==> src/rtl/grn_step_ctrl.sv <==
// grn_step_ctrl: sequencer for a gene-regulatory-network attractor search.
// It loads the node array, then steps a tortoise chain (s0) and a hare chain
// (s1) together and watches for the two to meet. The hare advances twice as
// fast, so on even steps s0 = f^(k/2) and s1 = f^k.
// Optional feature macro: GRN_PERIOD_EN. When defined, the block also
// measures the cycle length by stepping the hare alone until it returns to
// the matched state.
module grn_step_ctrl #(
  parameter int N_NODES = 8,
  parameter int CNT_W   = 16
) (
  input  logic               clk,
  input  logic               rst_n,
  input  logic               start,
  input  logic [N_NODES-1:0] init_vec,
  input  logic [CNT_W-1:0]   max_steps,
  output logic               reset_nos,
  output logic               start_s0,
  output logic               start_s1,
  output logic [N_NODES-1:0] init_state,
  input  logic [N_NODES-1:0] s0_vec,
  input  logic [N_NODES-1:0] s1_vec,
  output logic               busy,
  output logic               out_valid,
  input  logic               out_ready,
  output logic [CNT_W-1:0]   out_steps,
  output logic [CNT_W-1:0]   out_period,
  output logic [N_NODES-1:0] out_state,
  output logic               out_timeout
);

`ifdef GRN_PERIOD_EN
  typedef enum logic [2:0] {
    S_IDLE, S_LOAD, S_STEP, S_WAIT, S_PSTEP, S_PWAIT, S_DONE
  } state_t;
`else
  typedef enum logic [2:0] {
    S_IDLE, S_LOAD, S_STEP, S_WAIT, S_DONE
  } state_t;
`endif

  state_t state, state_next;

  logic [CNT_W-1:0] max_r;
  logic [CNT_W-1:0] step_cnt;
  logic             capture;
  logic             step_inc;
  logic             latch_match;
  logic             latch_steps;
  logic             latch_to;
  logic             even_match;

`ifdef GRN_PERIOD_EN
  logic [CNT_W-1:0] period_cnt;
  logic [CNT_W-1:0] period_r;
  logic             period_inc;
  logic             latch_period;
`endif

  // State register; reset always returns to IDLE so strobes drop immediately.
  always_ff @(posedge clk) begin
    if (!rst_n) state <= S_IDLE;
    else        state <= state_next;
  end

  // Next-state decode plus one-cycle strobes and datapath enables.
  always_comb begin
    state_next  = state;
    reset_nos   = 1'b0;
    start_s0    = 1'b0;
    start_s1    = 1'b0;
    capture     = 1'b0;
    step_inc    = 1'b0;
    latch_match = 1'b0;
    latch_steps = 1'b0;
    latch_to    = 1'b0;
`ifdef GRN_PERIOD_EN
    period_inc   = 1'b0;
    latch_period = 1'b0;
`endif
    // Odd steps leave the tortoise between states, so they are never compared.
    even_match = !step_cnt[0] && (s0_vec == s1_vec);
    busy       = (state != S_IDLE);
    out_valid  = (state == S_DONE);
    case (state)
      S_IDLE: begin
        if (start) begin
          capture    = 1'b1;
          state_next = S_LOAD;
        end
      end
      S_LOAD: begin
        reset_nos = 1'b1;
        if (max_r == '0) begin
          latch_to   = 1'b1;
          state_next = S_DONE;
        end else begin
          state_next = S_STEP;
        end
      end
      S_STEP: begin
        start_s0   = 1'b1;
        start_s1   = 1'b1;
        step_inc   = 1'b1;
        state_next = S_WAIT;
      end
      S_WAIT: begin
        if (even_match) begin
          latch_match = 1'b1;
          latch_steps = 1'b1;
`ifdef GRN_PERIOD_EN
          state_next  = S_PSTEP;
`else
          state_next  = S_DONE;
`endif
        end else if (step_cnt == max_r) begin
          latch_steps = 1'b1;
          latch_to    = 1'b1;
          state_next  = S_DONE;
        end else begin
          state_next = S_STEP;
        end
      end
`ifdef GRN_PERIOD_EN
      S_PSTEP: begin
        start_s1   = 1'b1;
        period_inc = 1'b1;
        state_next = S_PWAIT;
      end
      S_PWAIT: begin
        if (s1_vec == out_state) begin
          latch_period = 1'b1;
          state_next   = S_DONE;
        end else if (period_cnt == max_r) begin
          latch_to   = 1'b1;
          state_next = S_DONE;
        end else begin
          state_next = S_PSTEP;
        end
      end
`endif
      S_DONE: begin
        if (out_ready) state_next = S_IDLE;
      end
      default: state_next = S_IDLE;
    endcase
  end

  // Captured run parameters, counters and result fields; a new run starts clean.
  always_ff @(posedge clk) begin
    if (!rst_n) begin
      init_state  <= '0;
      max_r       <= '0;
      step_cnt    <= '0;
      out_steps   <= '0;
      out_state   <= '0;
      out_timeout <= 1'b0;
    end else begin
      if (capture) begin
        init_state  <= init_vec;
        max_r       <= max_steps;
        step_cnt    <= '0;
        out_steps   <= '0;
        out_state   <= '0;
        out_timeout <= 1'b0;
      end
      if (step_inc)    step_cnt    <= step_cnt + CNT_W'(1);
      if (latch_steps) out_steps   <= step_cnt;
      if (latch_match) out_state   <= s1_vec;
      if (latch_to)    out_timeout <= 1'b1;
    end
  end

`ifdef GRN_PERIOD_EN
  // Period counter runs only while the hare walks the cycle alone.
  always_ff @(posedge clk) begin
    if (!rst_n) begin
      period_cnt <= '0;
      period_r   <= '0;
    end else begin
      if (capture) begin
        period_cnt <= '0;
        period_r   <= '0;
      end
      if (period_inc)   period_cnt <= period_cnt + CNT_W'(1);
      if (latch_period) period_r   <= period_cnt;
    end
  end

  assign out_period = period_r;
`else
  assign out_period = '0;
`endif

endmodule

==> config.mk <==
export PLATFORM = asap7
export DESIGN_NAME = grn_step_ctrl
export DESIGN_NICKNAME = d
export VERILOG_FILES = /design/src/rtl/grn_step_ctrl.sv
export SDC_FILE = /design/constraint.sdc
export NUM_CORES = 1
export LEC_CHECK = 0
export BUFFER_PORTS_ARGS = -buffer_cell BUFx2_ASAP7_75t_R
export CORE_ASPECT_RATIO = 1.75
export CORE_MARGIN = 3
export CORE_UTILIZATION = 50
export CORNER = BC
export DETAILED_ROUTE_END_ITERATION = 16
export PLACE_DENSITY = 0.86
export SLEW_MARGIN = 40
export SYNTH_ARGS = -nofsm -noshare
export SYNTH_HDL_FRONTEND = slang
export SYNTH_SLANG_ARGS = --single-unit
==> constraint.sdc <==
# times in ps, capacitances in fF
create_clock -name clk -period 460 [get_ports clk]
set_input_delay 0 -clock clk [delete_from_list [all_inputs] [get_ports clk]]
set_output_delay 0 -clock clk [all_outputs]
set_load 0.5 [all_outputs]
# Yosys cells after proc, flatten, opt, wreduce, memory -nomap -nowiden

Cells that the tools add are included.

Register bits after elaboration: 68
Output and inout port bits: 54
Bits of input ports: 44
Bits in read-only memories: 0
Logic and storage cells: 51
Latch bits: 0
Bits in writable memories: 0
Memories: 0

Shift operators: 0
Equality and inequality tests: 8
Div/mod/pow operators: 0
Add/sub/neg operators: 1
Multiplexer cells: 25
Magnitude comparators: 0
$mul: 0
Bitwise operators: 0
Reduce and logical (&&, ||, !) cells: 10

Operators by type and width:

| operator                                            | count |
|---|---|
| 2-to-1 mux 16 bit                                   | 3 |
| adder 16 x 1 -> 16 bit, second input constant       | 1 |
| equality test 16 bit                                | 1 |
| logical NOT 16 bit                                  | 1 |
| 2-to-1 mux 8 bit                                    | 2 |
| 2-to-1 mux 3 bit                                    | 5 |
| case mux 3 bit (5 select lines)                     | 1 |
| 2-to-1 mux 1 bit                                    | 13 |
| equality test 8 bit                                 | 1 |
| nonzero test 2 bit                                  | 4 |
| equality test 3 x 2 -> 1 bit, second input constant | 2 |
| equality test 3 x 1 -> 1 bit, second input constant | 1 |
| equality test 3 bit, second input constant          | 1 |
| logical NOT 3 bit                                   | 1 |
| nonzero test 3 bit                                  | 1 |
| != test 2 x 1 -> 1 bit, second input constant       | 1 |
| != test 2 bit, second input constant                | 1 |
| case mux 1 bit (2 select lines)                     | 1 |
| AND reduction 2 bit                                 | 1 |
| logical AND 1 bit                                   | 1 |
| logical NOT 1 bit                                   | 1 |

# Longest topological paths before layout

Gate-level depths: netlist (run 1).

Word-level depth: 5
Gate-level depth with buffers: 9
Depth with buffers taken out: 6

# Worst setup path after synthesis (run 1)

OpenSTA, ideal clock, no wires.

Path type: register to register
From: register state[1]
To: register out_steps[6]
Data arrival time: 215.6 ps
Clock period less this slack: 229.5 ps
Cell stages (with the launch flop): 10
Library setup time: 13.8 ps
Path buffers: 3
Path slack: 230.5 ps
Path through: DFFHQNx1 INVx1 AND3x1 AND4x1 BUFx3 NAND2x1 AO21x1 BUFx3 BUFx3 OAI22x1

Longest elaborated chain between the ends: 3
Elaborated cells on any way between the ends: 6
Those cells by class: 1 x eq/ne; 3 x mux; 2 x reduce/logical

RTL lines:

| element                                                           | line | text |
|---|---|---|
| from (decl)                                                       | 42   | `state_t state, state_next;` |
| from (signal assigned)                                            | 63   | `else state <= state_next;` |
| equality test 3 x 2 -> 1 bit or logical NOT 3 bit (tied branches) | 85   | `case (state)` |
| 2-to-1 mux 1 bit                                                  | 85   |  |
| 2-to-1 mux 16 bit or nonzero test 2 bit (tied branches)           | -    |  |
| to (signal assigned)                                              | 168  | `if (latch_steps) out_steps <= step_cnt;` |
| to (decl)                                                         | 26   | `output logic [CNT_W-1:0] out_steps,` |

Parallel ways exist; a longest one is shown, timed or not.
A chain may end at the register's enable or synchronous reset.

# Worst setup path after layout (run 1)

From: register state[1]
To: register out_steps[7]

The elaborated chain is that of the path after synthesis.

==> key figures, run 1 <==
Run status
  • Status: finished, final reports clean

Die
  • Die footprint: 260 sq um
  • Die W: 13.5 microns
  • Core area: 95.3 sq um
  • Row cnt: 47
  • I/O pin total: 98
  • DIE HEIGHT: 19.2 microns
  • Initial core utilization: 52.1%

Place
  • Setup Slack @ Placement: 191 ps
  • Dpl cell area: 55.4 sq um
  • Placer Congestion: 0.519
  • Port bufs: 81
  • Final HPWL from detailed placement: 914 microns

Yosys
  • Area contributors post-synth: DFFHQNx1 40%, XNOR2x2 6.8%, OA211x2 6.3%, AND3x1 5.6%, BUFx2 5.0%
  • Gate count of the mapped netlist: 384
  • Synthesis warning total: 1
  • Sequential area share after synthesis: 39.9%
  • Post-synthesis register bit count: 68
  • Avg Cell Area, Syn: 0.129 sq um
  • Synth Flop Type: DFFHQNx1
  • Count leader, synth: DFFHQNx1
  • Post-synth top area share: 39.9%
  • Post-synth ARST share: 0%
  • Mapped Area: 49.7 sq um
  • Netlist cell types: 32
  • Yosys top cell by area: DFFHQNx1
  • Synth top cells by count: 68 x DFFHQNx1, 51 x INVx1, 34 x BUFx2, 32 x AND3x1

Route
  • Post-Route WL: 1220 microns
  • Wl on M2: 335 microns
  • Post-DR wirelength/cell: 1.96 microns
  • DRT Pass-1 Iters: 3
  • M3 WL: 611 microns
  • Final ANT Viol Nets: 0
  • M4 Wirelength: 170 microns
  • Starting DRT DRC Count: 97
  • Via density: 6.11
  • DR vias: 3794
  • Detailed-route DRC error count: 0

GRT
  • First-pass GRT wire length: 1840 microns
  • Grt ovf: 0
  • All-Layer GR Usage: 5.65%
  • Largest net degree at the start of global routing: 51
  • Vias in the first global route: 3747

Final layout
  • Share of layout cells above drive strength 1: 50.3%
  • Cell area after layout: 62.7 sq um
  • Area grow syn2layout: 26.2%
  • Post-layout net count: 566
  • FILL cells: 471
  • Area occupied by multi-input gates: 23.9 sq um
  • Antenna cell count: 0
  • Sequential cell area: 19.8 sq um

Setup path
  • Setup Crit Path Kind: register to register
  • CP max FO: 15
  • Worst path bufs/invs: 1
  • Setup crit start: state[1]$_SDFFE_PN0P_
  • CP endpoint kind: register
  • Largest stage delay, worst path: 62 ps
  • Worst path arrival time: 310 ps
  • CP Cell Sequence: INVx1 -> AND3x1 -> AND4x1 -> NAND2x1 -> AO21x1 -> OAI22x1
  • Crit Reg-Reg Startpoint: state[1]$_SDFFE_PN0P_
  • Reg2Reg Setup Slack: 182 ps
  • CP required: 492 ps
  • CP max stage cell: AO21x1
  • Family with the most delay on the worst path: simple AND/OR/NAND/NOR gates
  • Worst setup SP type: register

STA
  • Setup Skew: 2.95 ps
  • Final WS setup: 182 ps
  • Final Max Tran Viols: 0
  • # setup viols final: 0
  • Fin Hold WS: 1.81 ps
  • Headroom to the max-slew limit: 52.1%
  • Unrepaired setup endpoints after global routing: no
  • Fin Setup TNS: 0 ps
  • FMAX: 3590 MHz
  • Final Cycle Share: 60.5%
  • Min cycle time layout: 278 ps
  • Worst Max-Slew Pin Slew: 153 ps
  • Endpoints failing hold: 0

Power and ir drop
  • Peak supply drop: 0.00192 V
  • Share of power burned in registers: 46.9%
  • P_sw: 0.000143 W
  • Clock power frac: 29.8%
  • Overall power: 0.000537 W
  • Combinational power share: 23.3%
  • Internal: 0.000395 W
  • Switching share of power: 26.6%
  • Lkg Pwr: 38.7 nW
  • Cell Pwr Density: 8580 mW/mm^2

Clock network
  • Clock transition at path regs: 17 ps
  • Clock Path Buffers: 2
  • Total clock sinks: 68
  • Cts bufs inserted: 9
  • Clock latency on the worst-skew pair: 46 ps
  • CTS tree: built
  • Post-CTS sizing: 0
  • CTS H-tree lvls: 3
  • Root Buffer: BUFx4

Run
  • MaxCap Viol Count: 0

Min path
  • HP Start: init_vec[7]
  • Min-Delay Path Class: input pin to register
==> worst paths after layout <==
check,to,cells past startpoint
max,out_steps[7]$_SDFFE_PN0P_,6
max reg2reg,out_steps[7]$_SDFFE_PN0P_,6
min reg2reg,out_steps[11]$_SDFFE_PN0P_,1
min,init_state[7]$_SDFFE_PN0P_,4
==> power by group through the flow <==
stage / registers, W / logic, W / clock network [W]
after floorplan: 0.000258 / 0.0000897 / 0
after global placement: 0.000260 / 0.000105 / 0
after detailed placement: 0.000260 / 0.000105 / 0
after CTS: 0.000252 / 0.000123 / 0.000160
after global routing: 0.000253 / 0.000131 / 0.000167
final: 0.000252 / 0.000125 / 0.000160
==> layout make-up <==
| class | count | share of cell area [%] |
|---|---|---|
| multi-input cells | 218 | 38.2 |
| flip-flops and latches | 68 | 31.6 |
| repair buffers | 158 | 18.4 |
| well taps | 94 | 4.37 |
| inverters | 51 | 3.56 |
| clock buffers | 16 | 2.75 |
| tie cells | 16 | 1.12 |
==> metal layers <==
| layer | share of wire, % | vias to the layer above | GRT usage, % |
|---|---|---|---|
| M1 | - | 1541 | - |
| M5 | 8.4 | 4 | 3.45 |
| M2 | 27 | 1964 | 8.72 |
| M4 | 14 | 70 | 3.72 |
| M7 | 0 | - | 0 |
| M3 | 50 | 215 | 11.8 |
| M6 | 0 | 0 | 0 |
==> cell usage in the layout, fill, tap and decap left out, types with 2 or more instances in the layout <==
cell	instances
BUFx2	160
DFFHQNx1	68
INVx1	51
AND3x1	32
OA211x2	27
NAND2x1	26
XNOR2x2	21
OA21x2	17
OAI22x1	16
TIELOx1	16
OR2x2	12
AND4x1	10
BUFx4	9
OR3x1	8
OAI21x1	7
AND2x2	6
AO21x1	6
OR4x1	5
NOR2x1	4
AOI21x1	4
AND5x1	4
BUFx4f	3
OR3x2	2
OR5x2	2
==> registers in the layout (all words and copies together) (netlist names) <==
register and cells:
out_state 8, out_steps 16, out_timeout 1, step_cnt 16, max_r 16, init_state 8, state 3
==> logic make-up after synthesis <==
logic type,share of synthesized area [%]
AND/OR/NAND/NOR,21.8
AO/OA/AOI/OAI,19.5
other,0.0881
XOR/XNOR,6.78
buffers and inverters,11.9
flip-flops,39.9
==> worst reg2reg max path, stage delays in order, from the launching register on <==
cell and delay (ps):
DFFHQNx1 49, INVx1 14, AND3x1 30, AND4x1 49, NAND2x1 32, AO21x1 63
OAI22x1 28
==> repair_timing <==
| action | in CTS | in global routing |
|---|---|---|
| setup buffers | 0 | 0 |
| hold buffers | 75 | 1 |
| hold endpoints to repair | 34 | 1 |
==> metrics by stage <==
stage                     cells  util, %
after floorplan             399        -
after global placement      529     58.1
after detailed placement    529     58.2
after CTS                   620     65.7
after global routing        621     65.8
final                       621     65.8
Note: power is estimated with default switching activity, not from simulation.
==> inputs of run 2 (changes only) <==
CORE_UTILIZATION = 49   (was 50)
PLACE_DENSITY = 0.88   (was 0.86)
clock period = 250 ps   (was 460 ps; I/O delays follow)
==> key figures, run 2 (synthesis results as in run 1) <==
Run status
  • Status: finished, final reports clean

Clock network
  • Post-CTS sizing: 0 (unchanged)
  • Clock Path Buffers: 2 (unchanged)
  • CTS tree: built
  • Cts bufs inserted: 9 (unchanged)
  • Clock transition at path regs: 16 ps (about the same)
  • Clock latency on the worst-skew pair: 46 ps (about the same)
  • Post-CTS Setup Bufs: 0 (unchanged)
  • CTS H-tree lvls: 3 (unchanged)
  • Root Buffer: BUFx4
  • Post-CTS Hold Buffers: 77 (+2.7%)
  • Total clock sinks: 68 (unchanged)

Setup path
  • End of the worst register-to-register path: out_steps[14]$_SDFFE_PN0P_
  • Critical path depth in cells: 7 (+1)
  • Largest stage delay, worst path: 50 ps (-13 ps)
  • Family with the most delay on the worst path: simple AND/OR/NAND/NOR gates
  • CP required: 284 ps (-209 ps)
  • Crit Reg-Reg Startpoint: state[1]$_SDFFE_PN0P_
  • Worst R2R Path Depth: 7 (+1)
  • CP Cell Sequence: INVx1 -> AND3x1 -> AND4x1 -> NAND2x1 -> AO21x1 -> BUFx3 -> OAI22x1
  • CP max FO: 15 (unchanged)
  • Setup Crit Path Kind: register to register
  • Worst path bufs/invs: 2 (+1)
  • Reg2Reg Setup Slack: 26 ps (-156 ps)
  • Worst setup SP type: register
  • Worst path arrival time: 258 ps (-52 ps)
  • CP max stage cell: DFFHQNx1
  • CP endpoint kind: register

Die
  • DIE HEIGHT: 19.3 microns (+0.69%)
  • Initial core utilization: 50.7% (-1.5 points)
  • Die W: 13.6 microns (+0.56%)
  • Core area: 98.0 sq um (+2.9%)
  • I/O pin total: 98 (unchanged)
  • Die footprint: 263 sq um (+1.3%)
  • Row cnt: 48 (+2.1%)

Route
  • Post-Route WL: 1270 microns (+4.2%)
  • Post-DR wirelength/cell: 1.98 microns (+0.62%)
  • DRT Pass-1 Iters: 2 (-1)
  • Detailed-route DRC error count: 0 (unchanged)
  • M3 WL: 641 microns (+4.9%)
  • DR vias: 3905 (+2.9%)
  • M4 Wirelength: 176 microns (+3.5%)
  • Via density: 6.07 (-0.60%)
  • Starting DRT DRC Count: 134 (+38%)
  • Final ANT Viol Nets: 0 (unchanged)
  • Wl on M2: 369 microns (+10%)

Final layout
  • Commonest non-fill, non-tap cells in the layout: 159 x BUFx2, 68 x DFFHQNx1, 51 x INVx1
  • Area grow syn2layout: 30.4%
  • Commonest non-fill, non-tap cell in the layout: BUFx2
  • Antenna cell count: 0 (unchanged)
  • FILL cells: 493 (+4.7%)
  • Post-layout net count: 586 (+3.5%)
  • Share of layout cells above drive strength 1: 51.9% (+1.6 points)
  • Biggest regs: max_r: 16 flops, out_steps: 16 flops, step_cnt: 16 flops
  • Final Util: 66.1% (+0.30 points)

STA
  • # setup viols final: 0 (unchanged)
  • Fin Setup TNS: 0 ps (unchanged)
  • Worst Max-Slew Pin Slew: 84.4 ps (-69.0 ps)
  • Min cycle time layout: 224 ps (-53.7 ps)
  • Headroom to the max-slew limit: 73.6% (+22 points)
  • Unrepaired setup endpoints after global routing: no
  • Final Max Tran Viols: 0 (unchanged)
  • Final Cycle Share: 89.8% (+29 points)
  • Setup Skew: 2.84 ps (-0.110 ps)
  • Fin Hold WS: 2.22 ps (+0.406 ps)
  • Endpoints failing hold: 0 (unchanged)
  • FMAX: 4450 MHz (+24%)

Place
  • Placer Congestion: 0.510 (-1.8%)
  • Port bufs: 81 (unchanged)
  • Final HPWL from detailed placement: 978 microns (+7.0%)

GRT
  • Grt ovf: 0 (unchanged)
  • First-pass GRT wire length: 1930 microns (+5.1%)
  • Largest net degree at the start of global routing: 50 (-2.0%)
  • Global-route M3 utilization: 12.4% (+0.62 points)
  • Global-route M4 utilization: 3.43% (-0.29 points)
  • M2 Resource Use GR: 9.50% (+0.78 points)
  • Busiest grt layer: M3
  • All-Layer GR Usage: 5.81% (+0.16 points)
  • Vias in the first global route: 3905 (+4.2%)

Power and ir drop
  • Cell Pwr Density: 15900 mW/mm^2 (+86%)
  • Lkg Pwr: 41.8 nW (+8.0%)
  • Peak supply drop: 0.00363 V (+89%)

Min path
  • Min-Delay Path Class: input pin to register
  • HP Start: init_vec[6]
  • Hold Path Stages: 4 (unchanged)
  • Hold endpoint: init_state[6]$_SDFFE_PN0P_

Run
  • MaxCap Viol Count: 0 (unchanged)
[run 2: cell types whose count changed in the layout (fill, tap and decap cells not counted), sizes merged]
cell,delta
BUF,+18
INV,+2
[run 2: worst min-delay path, delay by kind of cell]
family / cells / cell delay (ps)
compound gates: 1 / 23
buf+inv: 2 / 22
simple gates: 1 / 15
[run 2: routing by layer]
layer | vias to the layer above | part of all wire [%]
M7 | - | 0
M6 | 0 | 0
M5 | 0 | 6.6
M4 | 64 | 14
M3 | 218 | 50
M2 | 2042 | 29
M1 | 1581 | -
[run 2: where the power goes]
group          leakage, nW  total, W  switching, W  internal [W]
Sequential            11.1  0.000464     0.0000203      0.000443
Combinational         29.1  0.000236      0.000105      0.000131
Clock                 1.60  0.000331      0.000146      0.000185
[run 2: through the flow]
step / instance area (sq um) / cells / total power (W) / setup WS (ps)
global route: 64.7 / 643 / 0.00106 / 19.2
finish: 64.7 / 643 / 0.00103 / 25.5
CTS: 64.7 / 643 / 0.00103 / 27.3
detailed placement: 57.2 / 550 / 0.000677 / 25.2
floorplan: 50.3 / 399 / 0.000640 / 20.5
global placement: 57.2 / 550 / 0.000673 / 27.7
[run 2: how the worst max path moves through the flow]
stage | startpoint | slack [ps] | endpoint
after global placement | step_cnt[0]$_SDFFE_PN0P_ | 28 | step_cnt[15]$_SDFFE_PN0P_
after floorplan | state[1]$_SDFFE_PN0P_ | 21 | out_steps[6]$_SDFFE_PN0P_
after CTS | step_cnt[0]$_SDFFE_PN0P_ | 27 | step_cnt[15]$_SDFFE_PN0P_
final | state[1]$_SDFFE_PN0P_ | 26 | out_steps[14]$_SDFFE_PN0P_
after detailed placement | step_cnt[0]$_SDFFE_PN0P_ | 25 | step_cnt[15]$_SDFFE_PN0P_
after global routing | state[1]$_SDFFE_PN0P_ | 19 | out_steps[14]$_SDFFE_PN0P_
[run 2: area by class of cell]
type / instances / area [sq um] / share of cell area, %
inverters: 51 / 2.23 / 3.45
tie cells: 16 / 0.700 / 1.08
flip-flops and latches: 68 / 19.8 / 30.6
clock buffers: 14 / 1.81 / 2.79
repair buffers: 178 / 13.4 / 20.7
multi-input cells: 218 / 23.9 / 36.8
well taps: 96 / 2.80 / 4.32
clock inverters: 2 / 0.146 / 0.225
==> inputs of run 3 (changes only) <==
CORE_UTILIZATION = 50   (was 49)
PLACE_DENSITY = 0.86   (was 0.88)
clock period = 210 ps   (was 250 ps; I/O delays follow)
==> key figures, run 3 (synthesis results as in run 1) <==
Clock network
  • Cts bufs inserted: 9 (unchanged)
  • Post-CTS Setup Bufs: 0 (unchanged)
  • CTS H-tree lvls: 3 (unchanged)
  • Root Buffer: BUFx4
  • Clock latency on the worst-skew pair: 47 ps (about the same)
  • Total clock sinks: 68 (unchanged)
  • CTS tree: built
  • Clock Path Buffers: 2 (unchanged)
  • Clock transition at path regs: 17 ps (about the same)

Route
  • Post-DR wirelength/cell: 2.13 microns (+7.5%)
  • Post-Route WL: 1410 microns (+11%)
  • DR vias: 4196 (+7.5%)
  • Via density: 6.34 (+4.4%)
  • DRT Pass-1 Iters: 4 (+2)
  • Final ANT Viol Nets: 0 (unchanged)
  • Detailed-route DRC error count: 0 (unchanged)
  • Starting DRT DRC Count: 125 (-6.7%)

Setup path
  • Crit Reg-Reg Startpoint: step_cnt[2]$_SDFFE_PN0P_
  • CP required: 245 ps (-38 ps)
  • CP endpoint kind: register
  • Worst R2R Path Depth: 7 (unchanged)
  • Worst path arrival time: 237 ps (-21 ps)
  • CP max FO: 11 (-4)
  • Setup Crit Path Kind: register to register
  • Setup crit start: step_cnt[2]$_SDFFE_PN0P_
  • Worst setup SP type: register

STA
  • Unrepaired setup endpoints after global routing: no
  • Headroom to the max-slew limit: 74.4% (+0.80 points)
  • Fin Hold WS: 1.11 ps (-1.11 ps)
  • # setup viols final: 0 (unchanged)
  • FMAX: 4950 MHz (+11%)
  • Min cycle time layout: 202 ps (-22.6 ps)
  • Setup Skew: 3.86 ps (+1.02 ps)
  • Final WS setup: 8.06 ps (-17.4 ps)
  • Worst Max-Slew Pin Slew: 81.8 ps (-2.56 ps)
  • Final Cycle Share: 96.2% (+6.4 points)
  • Final Max Tran Viols: 0 (unchanged)
  • Endpoints failing hold: 0 (unchanged)

Die
  • Initial core utilization: 52.1% (+1.5 points)
  • DIE HEIGHT: 19.2 microns (-0.69%)
  • I/O pin total: 98 (unchanged)
  • Row cnt: 47 (-2.1%)
  • Core area: 95.3 sq um (-2.8%)
  • Die footprint: 260 sq um (-1.2%)
  • Die W: 13.5 microns (-0.56%)

Place
  • Port bufs: 81 (unchanged)
  • Setup Slack @ Placement: 5.44 ps (-19.8 ps)
  • Dpl cells: 567 (+3.1%)
  • Placer Congestion: 0.542 (+6.4%)
  • Final HPWL from detailed placement: 1050 microns (+7.7%)

Min path
  • Hold Path Stages: 4 (unchanged)
  • Min-Delay Path Class: input pin to register
  • HP Start: init_vec[3]

GRT
  • All-Layer GR Usage: 6.46% (+0.65 points)
  • Largest net degree at the start of global routing: 50 (unchanged)
  • Grt ovf: 0 (unchanged)
  • Vias in the first global route: 4158 (+6.5%)
  • First-pass GRT wire length: 2090 microns (+8.3%)

Power and ir drop
  • Peak supply drop: 0.00427 V (+18%)
  • Lkg Pwr: 44.9 nW (+7.5%)
  • Cell Pwr Density: 18900 mW/mm^2 (+19%)

Run
  • MaxCap Viol Count: 0 (unchanged)

Final layout
  • Antenna cell count: 0 (unchanged)
  • Commonest non-fill, non-tap cell in the layout: BUFx2
  • Final Util: 70.7% (+4.6 points)
  • Share of layout cells above drive strength 1: 54.8% (+2.8 points)
  • Biggest regs: max_r: 16 flops, out_steps: 16 flops, step_cnt: 16 flops
  • FILL cells: 446 (-9.5%)
  • Commonest non-fill, non-tap cells in the layout: 161 x BUFx2, 67 x DFFHQNx1, 50 x INVx1
  • Area grow syn2layout: 35.6%
  • Final Non-Filler Cells: 662 (+3.0%)
  • Post-layout net count: 607 (+3.6%)

Run status
  • Status: finished, final reports clean
-- run 3: critical path, cell delays in order (launching register included) --
cell,delay [ps]
DFFHQNx1,42
BUFx3,19
XNOR2x2,26
AND5x2,21
AND3x1,15
OR4x1,31
BUFx6f,21
OAI22x1,11
-- run 3: per-stage QoR --
stage	total power, W	cell area, sq um	TNS (ps)
6_report	0.00127	67.3	0
5_1_grt	0.00130	67.3	0
4_1_cts	0.00126	67.2	0
3_5_place_dp	0.000830	59.5	0
3_3_place_gp	0.000825	59.5	0
2_1_floorplan	0.000771	51.2	-21.9
-- run 3: worst paths after layout --
kind,end,slack (ps)
worst min-delay path,init_state[3]$_SDFFE_PN0P_,1
worst max register to register,out_steps[15]$_SDFFE_PN0P_,8
worst min register to register,out_steps[0]$_SDFFE_PN0P_,35
worst max-delay path,out_steps[15]$_SDFFE_PN0P_,8
-- run 3: power breakdown --
| group | internal [W] | switching (W) |
|---|---|---|
| Clock | 0.000231 | 0.000181 |
| Sequential | 0.000527 | 0.0000206 |
| Combinational | 0.000173 | 0.000139 |
-- run 3: layer usage --
layer	vias up	wire length, microns	share of wire, %	GRT usage [%]
M4	81	218	15	4.66
M6	0	0	0	0
M2	2195	353	25	8.94
M7	-	0	0	0
M3	297	734	52	14.5
M1	1623	-	-	-
M5	0	101	7.2	3.30
-- run 3: area by class of cell --
class                      instances  area, sq um  share of cell area [%]
tie                               16        0.700                    1.04
clock inverter                     2        0.146                   0.217
sequential                        68         19.8                    29.5
timing repair buffer             199         15.3                    22.7
inverter                          51         2.25                    3.34
multi-input combinational        218         24.4                    36.3
tap                               94         2.74                    4.07
clock buffer                      14         1.90                    2.82
-- run 3: what timing repair did --
action,CTS,global route
gates resized for setup,1,0
hold buffers,77,2
endpoints found under the setup margin,2,0
hold endpoints to repair,37,2
